**config.mk**
```make
export PLATFORM = ihp-sg13g2
export DESIGN_NAME = cache_controller
export DESIGN_NICKNAME = d
export VERILOG_FILES = /design/src/rtl/cache_pkg.sv /design/src/rtl/cache_controller_store.sv /design/src/rtl/cache_controller.sv
export SDC_FILE = /design/constraint.sdc
export NUM_CORES = 2
export LEC_CHECK = 0
export ABC_CLOCK_PERIOD_IN_PS = 28100
export BUFFER_PORTS_ARGS = -buffer_cell sg13g2_buf_2
export CAP_MARGIN = 20
export CORE_MARGIN = 20
export CORE_UTILIZATION = 37
export CTS_CLUSTER_DIAMETER = 60
export DETAILED_ROUTE_END_ITERATION = 12
export PLACE_DENSITY_LB_ADDON = 0.1
export SLEW_MARGIN = 30
export SYNTH_ARGS = -nofsm -noshare
export SYNTH_HDL_FRONTEND = slang
export SYNTH_SLANG_ARGS = --single-unit
```
**constraint.sdc**
```tcl
create_clock -name clk -period 28.1 [get_ports clk]
set_clock_uncertainty 0.15 [all_clocks]
set_input_delay 5.62 -clock clk [delete_from_list [all_inputs] [get_ports clk]]
set_output_delay 5.62 -clock clk [all_outputs]
set_load 0.005 [all_outputs]
```
**src/rtl/cache_pkg.sv**
```systemverilog
// Shared geometry, address field offsets, FSM states and block packing helpers
// for the 2-way, 2-set, 4-word write-back data cache.
package cache_pkg;
   localparam int unsigned ADDR_W  = 10;
   localparam int unsigned DATA_W  = 32;
   localparam int unsigned BLK_W   = 128;
   localparam int unsigned TAG_HI  = 9;
   localparam int unsigned TAG_LO  = 5;
   localparam int unsigned IDX     = 4;
   localparam int unsigned WORD_HI = 3;
   localparam int unsigned WORD_LO = 2;
   localparam int unsigned TAG_W   = TAG_HI - TAG_LO + 1;

   typedef enum logic [2:0] {
      S_IDLE,
      S_COMPARE,
      S_WRITEBACK,
      S_ALLOCATE,
      S_DONE
   } state_e;

   function automatic logic [DATA_W-1:0] blk_word(input logic [BLK_W-1:0] blk,
                                                  input logic [1:0] w);
      return blk[w*DATA_W +: DATA_W];
   endfunction

   function automatic logic [BLK_W-1:0] blk_put(input logic [BLK_W-1:0] blk,
                                                input logic [1:0] w,
                                                input logic [DATA_W-1:0] d);
      logic [BLK_W-1:0] r;
      r = blk;
      r[w*DATA_W +: DATA_W] = d;
      return r;
   endfunction

   function automatic logic [ADDR_W-1:0] blk_addr(input logic [TAG_W-1:0] tag,
                                                  input logic idx);
      return {tag, idx, 4'b0000};
   endfunction
endpackage

```
**src/rtl/cache_controller_store.sv**
```systemverilog
// Tag/valid/dirty/lru/data arrays: one indexed lookup, one word-write port
// (sets dirty) and one block-fill port (valid, clean, new tag).
module cache_store
   import cache_pkg::*;
(
   input  logic                   clk,
   input  logic                   rst,
   input  logic                   idx_i,
   output logic [1:0]             valid_o,
   output logic [1:0]             dirty_o,
   output logic [1:0][TAG_W-1:0]  tag_o,
   output logic [1:0][BLK_W-1:0]  blk_o,
   output logic                   lru_o,
   input  logic                   wr_en_i,
   input  logic                   wr_way_i,
   input  logic [1:0]             wr_word_i,
   input  logic [DATA_W-1:0]      wr_data_i,
   input  logic                   lru_we_i,
   input  logic                   lru_i,
   input  logic                   fill_en_i,
   input  logic                   fill_way_i,
   input  logic [TAG_W-1:0]       fill_tag_i,
   input  logic [BLK_W-1:0]       fill_blk_i
);
   logic [1:0][1:0]             valid_q;
   logic [1:0][1:0]             dirty_q;
   logic [1:0][1:0][TAG_W-1:0]  tag_q;
   logic [1:0][1:0][BLK_W-1:0]  data_q;
   logic [1:0]                  lru_q;

   always_ff @(posedge clk or posedge rst) begin
      if (rst) begin
         valid_q <= '0;
         dirty_q <= '0;
         tag_q   <= '0;
         data_q  <= '0;
         lru_q   <= '0;
      end else begin
         if (fill_en_i) begin
            valid_q[idx_i][fill_way_i] <= 1'b1;
            dirty_q[idx_i][fill_way_i] <= 1'b0;
            tag_q[idx_i][fill_way_i]   <= fill_tag_i;
            data_q[idx_i][fill_way_i]  <= fill_blk_i;
         end else if (wr_en_i) begin
            data_q[idx_i][wr_way_i]  <= blk_put(data_q[idx_i][wr_way_i], wr_word_i, wr_data_i);
            dirty_q[idx_i][wr_way_i] <= 1'b1;
         end
         if (lru_we_i) lru_q[idx_i] <= lru_i;
      end
   end

   assign valid_o = valid_q[idx_i];
   assign dirty_o = dirty_q[idx_i];
   assign tag_o   = tag_q[idx_i];
   assign blk_o   = data_q[idx_i];
   assign lru_o   = lru_q[idx_i];
endmodule

```
**src/rtl/cache_controller.sv**
```systemverilog
// Clocked cache sequencer: latches a CPU request, then runs compare,
// dirty-victim write-back and refill with registered CPU and memory outputs.
module cache_controller
   import cache_pkg::*;
(
   input  logic              clk,
   input  logic              rst,
   input  logic              cpu_req,
   input  logic              cpu_rw,
   input  logic [ADDR_W-1:0] cpu_addr,
   input  logic [DATA_W-1:0] cpu_wdata,
   output logic              cpu_ready,
   output logic              cpu_hit,
   output logic [DATA_W-1:0] cpu_rdata,
   output logic              mem_req,
   output logic              mem_rw,
   output logic [ADDR_W-1:0] mem_addr,
   output logic [BLK_W-1:0]  mem_wdata,
   input  logic [BLK_W-1:0]  mem_rdata,
   input  logic              mem_ready
);
   state_e              state_q;
   logic                rw_q, miss_q, victim_q;
   logic [ADDR_W-1:0]   addr_q;
   logic [DATA_W-1:0]   wdata_q;
   logic                cpu_ready_q, cpu_hit_q, mem_req_q, mem_rw_q;
   logic [DATA_W-1:0]   cpu_rdata_q;
   logic [ADDR_W-1:0]   mem_addr_q;
   logic [BLK_W-1:0]    mem_wdata_q;

   logic [1:0]             s_valid, s_dirty;
   logic [1:0][TAG_W-1:0]  s_tag;
   logic [1:0][BLK_W-1:0]  s_blk;
   logic                   s_lru;

   logic                idx;
   logic [TAG_W-1:0]    tag;
   logic [1:0]          word;
   logic                hit0, hit1, hit, hit_way, victim_d;
   logic                unused_byte;

   assign idx         = addr_q[IDX];
   assign tag         = addr_q[TAG_HI:TAG_LO];
   assign word        = addr_q[WORD_HI:WORD_LO];
   assign unused_byte = ^addr_q[1:0];

   assign hit0    = s_valid[0] && (s_tag[0] == tag);
   assign hit1    = s_valid[1] && (s_tag[1] == tag);
   assign hit     = hit0 | hit1;
   assign hit_way = ~hit0;

   always_comb begin
      victim_d = s_lru;
      if (!s_valid[0])      victim_d = 1'b0;
      else if (!s_valid[1]) victim_d = 1'b1;
   end

   cache_store u_store (
      .clk        (clk),
      .rst        (rst),
      .idx_i      (idx),
      .valid_o    (s_valid),
      .dirty_o    (s_dirty),
      .tag_o      (s_tag),
      .blk_o      (s_blk),
      .lru_o      (s_lru),
      .wr_en_i    ((state_q == S_COMPARE) && hit && rw_q),
      .wr_way_i   (hit_way),
      .wr_word_i  (word),
      .wr_data_i  (wdata_q),
      .lru_we_i   ((state_q == S_COMPARE) && hit),
      .lru_i      (~hit_way),
      .fill_en_i  ((state_q == S_ALLOCATE) && mem_req_q && mem_ready),
      .fill_way_i (victim_q),
      .fill_tag_i (tag),
      .fill_blk_i (mem_rdata)
   );

   always_ff @(posedge clk or posedge rst) begin
      if (rst) begin
         state_q     <= S_IDLE;
         rw_q        <= 1'b0;
         miss_q      <= 1'b0;
         victim_q    <= 1'b0;
         addr_q      <= '0;
         wdata_q     <= '0;
         cpu_ready_q <= 1'b0;
         cpu_hit_q   <= 1'b0;
         cpu_rdata_q <= '0;
         mem_req_q   <= 1'b0;
         mem_rw_q    <= 1'b0;
         mem_addr_q  <= '0;
         mem_wdata_q <= '0;
      end else begin
         cpu_ready_q <= 1'b0;
         case (state_q)
            S_IDLE: if (cpu_req) begin
               rw_q    <= cpu_rw;
               addr_q  <= cpu_addr;
               wdata_q <= cpu_wdata;
               miss_q  <= 1'b0;
               state_q <= S_COMPARE;
            end
            S_COMPARE: if (hit) begin
               if (!rw_q) cpu_rdata_q <= blk_word(s_blk[hit_way], word);
               cpu_ready_q <= 1'b1;
               cpu_hit_q   <= ~miss_q;
               state_q     <= S_DONE;
            end else begin
               miss_q    <= 1'b1;
               victim_q  <= victim_d;
               mem_req_q <= 1'b1;
               if (s_valid[victim_d] && s_dirty[victim_d]) begin
                  mem_rw_q    <= 1'b1;
                  mem_addr_q  <= blk_addr(s_tag[victim_d], idx);
                  mem_wdata_q <= s_blk[victim_d];
                  state_q     <= S_WRITEBACK;
               end else begin
                  mem_rw_q   <= 1'b0;
                  mem_addr_q <= blk_addr(tag, idx);
                  state_q    <= S_ALLOCATE;
               end
            end
            S_WRITEBACK: if (mem_ready) begin
               mem_req_q <= 1'b0;
               state_q   <= S_ALLOCATE;
            end
            // Entered with req low after a write-back: raise the refill one cycle later.
            S_ALLOCATE: if (!mem_req_q) begin
               mem_req_q  <= 1'b1;
               mem_rw_q   <= 1'b0;
               mem_addr_q <= blk_addr(tag, idx);
            end else if (mem_ready) begin
               mem_req_q <= 1'b0;
               state_q   <= S_COMPARE;
            end
            S_DONE:  state_q <= S_IDLE;
            default: state_q <= S_IDLE;
         endcase
      end
   end

   assign cpu_ready = cpu_ready_q;
   assign cpu_hit   = cpu_hit_q;
   assign cpu_rdata = cpu_rdata_q;
   assign mem_req   = mem_req_q;
   assign mem_rw    = mem_rw_q;
   assign mem_addr  = mem_addr_q;
   assign mem_wdata = mem_wdata_q;
endmodule

```
Yosys cells after proc, flatten, opt, wreduce, memory -nomap -nowiden
Index checks and enable logic that the tools add are counted.

word-level totals
  output and inout port bits = 174
  memory bits (read-only) = 0
  flip-flop bits (word level) = 764
  latch bits = 0
  memories = 0
  memory bits (writable) = 0
  input bits = 175

cells by class
  add/subtract/negate cells = 1
  reductions and logical operators = 24
  div/mod/pow operators = 0
  multipliers = 0
  $lt $le $gt $ge = 7
  equality and inequality tests = 11
  multiplexer cells = 77
  shift-type cells = 3
  bitwise logic cells = 9

operators by type and width
  kind                                                                       count
  512-bit bitwise mux                                                        2
  256-bit 2-to-1 mux                                                         4
  512-bit 2-to-1 mux                                                         2
  128-bit 2-to-1 mux                                                         6
  256-bit demux with 1-bit select                                            2
  128-bit demux with 1-bit select                                            2
  128-bit bitwise mux                                                        1
  32-bit by 34-bit variable shift with 128-bit output, first input constant  1
  128-bit by 8-bit indexed part select with 32-bit output                    1
  32-bit by 34-bit indexed part select with 128-bit output                   1
  10-bit 2-to-1 mux                                                          6
  7-bit negator with 34-bit output                                           1
  1-bit 2-to-1 mux                                                           22
  20-bit bitwise mux                                                         1
  10-bit case mux with 2 select lines                                        1
  3-bit 2-to-1 mux                                                           5
  5-bit 2-to-1 mux                                                           3
  3-bit AND reduction                                                        5
  2-bit 2-to-1 mux                                                           6
  2-bit inequality test, second input constant                               6
  3-bit case mux with 4 select lines                                         1
  10-bit demux with 1-bit select                                             1
  5-bit equality test                                                        2
  1-bit logical AND                                                          10
  21 further kinds                                                           40

Depth between registers and ports, before layout
  depth in word-level cells = 14
  mapped depth = 14
  gate-level depth less buffers = 7

Hierarchy
From an unflattened synthesis, not the netlist that was laid out.

second synthesis, totals
  cells, all modules = 5221
  area total of the unflattened synthesis = 84049.3 um^2

modules (own cells, without submodules)
  module            area an instance (um^2)  sequential area each (um^2)  cells an instance  times used
  cache_store       61991.7                  26551.9                      4371               1
  cache_controller  22057.6                  10581.6                      850                1

Worst setup path before layout
OpenSTA, ideal clock, no wires.

  kind = input-to-reg
  from = in mem_ready
  to = reg u_store.data_q[22] (netlist name)
  setup time = 0.139 ns
  setup slack = 21.278 ns
  arrival time = 6.534 ns
  cell stages on the path = 11
  data required time = 27.811 ns
  path through = nand3_1 > or2_1 > buf_1 > nor3_1 > buf_1 > or2_1 > buf_8 > buf_16 > buf_8 > nor2_1 > a221oi_1

on the way
  word-level cells in the longest chain between the ends = 2
  elaborated cells on any way between the ends = 3
  classes of those cells = mux: 1; reduce/logical: 2

ends and longest elaborated chain
  what                                                      RTL line                      RTL
  start: declaration                                        cache_controller.sv:20        input logic mem_ready
  1-bit logical AND *                                       cache_controller.sv:73        .fill_en_i ((state_q == S_ALLOCATE) && mem_req_q && mem_ready),
  512-bit 2-to-1 mux or 2-bit nonzero test (tied branches)  --
  end signal: indexed assignment                            cache_controller_store.sv:43  data_q[idx_i][fill_way_i] <= fill_blk_i;
  end signal: indexed assignment                            cache_controller_store.sv:45  data_q[idx_i][wr_way_i] <= blk_put(data_q[idx_i][wr_way_i], wr_word_i, wr_data_i);
  end: declaration                                          cache_controller_store.sv:28  logic [1:0][1:0][BLK_W-1:0] data_q;

Mark *: on every way between the ends. The rest lies on a longest branch, timed or not.
A chain may end at the register's enable or synchronous reset.

Worst setup path after layout
  from = in mem_ready
  to = reg u_store.data_q[83] (netlist name)

The elaborated chain is that of the path after synthesis.

==> results by group <==
Drt
  – Vias/cell: between 7 and 8
  – DRC viols: 0
  – WL Metal2: approximately 120000 um
  – Routed WL: between 200000 and 300000 um
  – Vias: 37500
  – Metal3 WL: between 100000 and 150000 um
  – Routed Antenna Nets: 0
  – Initial DRC Count: between 2000 and 2500
  – 1st-pass router iterations: 5
  – DR WL Metal4: a little over 9000 um
  – DR WL/cell: between 40 and 50 um

Synthesis
  – Synth Instances: 4500
  – Count of state elements after synthesis: 758
  – Most frequent cells after synthesis: dfrbpq_1, mux2_1, o21ai_1, a21oi_1, nor3_1
  – YS warnings: 1
  – Post-synthesis cell type count: 35
  – Sequential cell area fraction in the yosys report: 0.469
  – Syn Std Cell Area: around 80000 um^2
  – Post-Syn Area per Cell: about 18 um^2
  – Most frequent cell after synthesis: dfrbpq_1
  – Ys flop type: dfrbpq_1
  – Area share of the leading cell type in the synthesized netlist: 0.469
  – Largest cells by area after synthesis: dfrbpq_1, mux2_1, o21ai_1, a21oi_1, nor3_1
  – Leading area contributor after synthesis: dfrbpq_1

Setup path
  – Critical path arrival: between 8 and 9 ns
  – CP top delay family: buffers and inverters
  – Crit-path cells: buf_2 -> nand3_1 -> or2_1 -> nor3_1 -> buf_1 -> or2_1 -> buf_1 -> buf_1 -> buf_1 -> buf_1 -> o21ai_1 -> a21oi_1
  – Critical Path Most Common Cell: buf_1
  – Critical path class: in2reg
  – Req. time, crit path: ~28 ns
  – Setup crit start kind: primary input
  – Crit. Startpoint: mem_ready
  – Critical R2R Launch: addr_q[4]$_DFFE_PP0P_
  – CP max-delay cell: nor3_1
  – CP Buf/Inv Count: 6
  – Max incr delay on CP: around 0.48 ns
  – CP Capture Type: flop
  – Worst Path Max Fanout: 8

Power and ir drop
  – Power, Total: roughly 0.0064 W
  – Power per cell area: approximately 70 nW/um^2
  – Cell leakage power: 8160 nW
  – Maximum vdd drop: between 0.0015 and 0.002 V

Finish
  – Final Util: 0.429
  – Share of cells above drive strength 1: 0.113
  – Nets: 5361
  – Final Instance Area: a little over 90000 um^2
  – Layout fillers: around 13000
  – Non-Filler Instances: approximately 5300
  – Layout area overhead: 14.6%

Hold path
  – HP Start: miss_q$_DFFE_PP0P_
  – Hold Crit Class: reg2reg

Run
  – Max Cap Viol: 0

CTS
  – Post-CTS Setup Inserts: 0
  – Latest clock arrival within the worst-skew pair: between 0.4 and 0.5 ns
  – Clk pin slew, worst setup/hold paths: around 0.02 ns
  – CTS buffer count: between 150 and 200
  – CTS tree: built
  – Hold buffer count at CTS: 0
  – Clock root cell: buf_16
  – CTS resizes: 0
  – Clock tree buffer depth: 4
  – # H-tree levels: 5
  – CTS Sinks: 758

Timing
  – Final Hold Viols: 0
  – Slew Limit Fails: 0
  – Max-fanout violation count: 1
  – Tcrit/Tclk final: 0.291
  – Setup_tns: 0 ns
  – Slew headroom: 0.627
  – RSZ-0062 raised after global routing: no
  – Max Clk Rate: roughly 0.12 GHz
  – Fin crit period: between 8 and 9 ns
  – Final setup vio count: 0
  – Worst-Margin Slew: 0.936 ns

Placed design
  – Placed Area: slightly above 80000 um^2
  – Gpl congestion: 0.557
  – Detailed placement HPWL: 205000 um
  – Placed Cells: 5012
  – I/O Buffers: 342

Global route
  – Remaining global-route overflow: 0
  – Largest net degree at the start of global routing: 17
  – First-pass GRT wire length: between 300000 and 400000 um
  – Vias in the first global route: slightly below 40000
  – Initial antenna violation count: 10
  – Gr usage total: 0.127

Floorplanning
  – Well-tap cell count: 0
  – IO Pins: 349
  – Die height: 502 um
  – Core area: approximately 210000 um^2
  – Die area: approximately 250000 um^2
  – Row cnt: between 100 and 150
  – Die X: between 500 and 600 um
  – Initial Util: 0.374

Outcome
  – Status: finished, violations left
  – Failing checks: max-fanout violations
routing by layer:
layer | vias up | part of all wire | GRT usage
Metal5 | - | 0.0041 | 0.00180
Metal3 | 1118 | 0.49 | 0.225
Metal4 | 48 | 0.036 | 0.00331
Metal2 | 18200 | 0.47 | 0.282
Metal1 | 18100 | - | -
registers in the layout, summed over array words and instances (netlist names), 2 cells and up:
register         cells
u_store.lru_q        2
u_store.dirty_q      4
cpu_rdata           32
u_store.valid_q      4
wdata_q             32
state_q              3
addr_q               8
mem_wdata          128
u_store.tag_q       20
u_store.data_q     512
mem_addr             6
layout make-up:
type	count	area (um^2)	area share
flip-flops and latches	758	37100	0.410
multi-input cells	3159	36000	0.397
clock buffers	202	8840	0.0975
repair buffers	991	7810	0.0862
inverters	100	546	0.00602
clock inverters	49	318	0.00350
tie cells	4	29.0	0.000320
diodes	3	16.3	0.000180
where the power goes:
part | internal [W] | total (W) | switching, W
combinational | 0.00101 | 0.00253 | 0.00152
clock | 0.00101 | 0.00145 | 0.000432
sequential | 0.00215 | 0.00241 | 0.000254
cells in the final DEF (no fill, tap or decap), types with 187 or more instances in the layout:
master	synthesis	final
a21oi_1	443	443
buf_1	204	649
buf_16	5	187
buf_2	132	342
dfrbpq_1	758	758
mux2_1	595	595
nand2_1	216	216
nand2b_1	205	205
nor2_1	251	251
nor3_1	286	286
o21ai_1	564	564
final timing paths:
path,endpoint,slack (ns),cells past startpoint
min in group asynchronous,mem_wdata[72]$_DFFE_PP0P_,5.52,2
worst max register to register,u_store.data_q[83]$_DFFE_PP0P_,24.25,12
worst max-delay path,u_store.data_q[83]$_DFFE_PP0P_,19.91,12
max in group asynchronous,mem_addr[8]$_DFFE_PP0P_,20.26,10
worst min register to register,cpu_hit$_DFFE_PP0P_,0.13,1
worst min-delay path,cpu_hit$_DFFE_PP0P_,0.13,1
metrics by stage:
step | setup WS, ns | hold slack [ns]
4_1_cts | 19.98 | 0.138
5_1_grt | 19.68 | 0.157
6_report | 19.91 | 0.133
3_5_place_dp | 19.48 | 0.129
2_1_floorplan | 9.42 | 0.110
3_3_place_gp | 19.51 | 0.124
logic make-up (layout without fill, tap and decap cells):
kind of cell	count (synthesis)	count (layout)	synth area share
AO/OA/AOI/OAI	1262	1262	0.156
XOR/XNOR	12	12	0.00220
buffers and inverters	582	1342	0.0760
flip-flops	758	758	0.469
multiplexers	653	653	0.164
other	1	7	0.0000917
AND/OR/NAND/NOR	1232	1232	0.131
No activity file was read; power rests on OpenSTA's default activity.
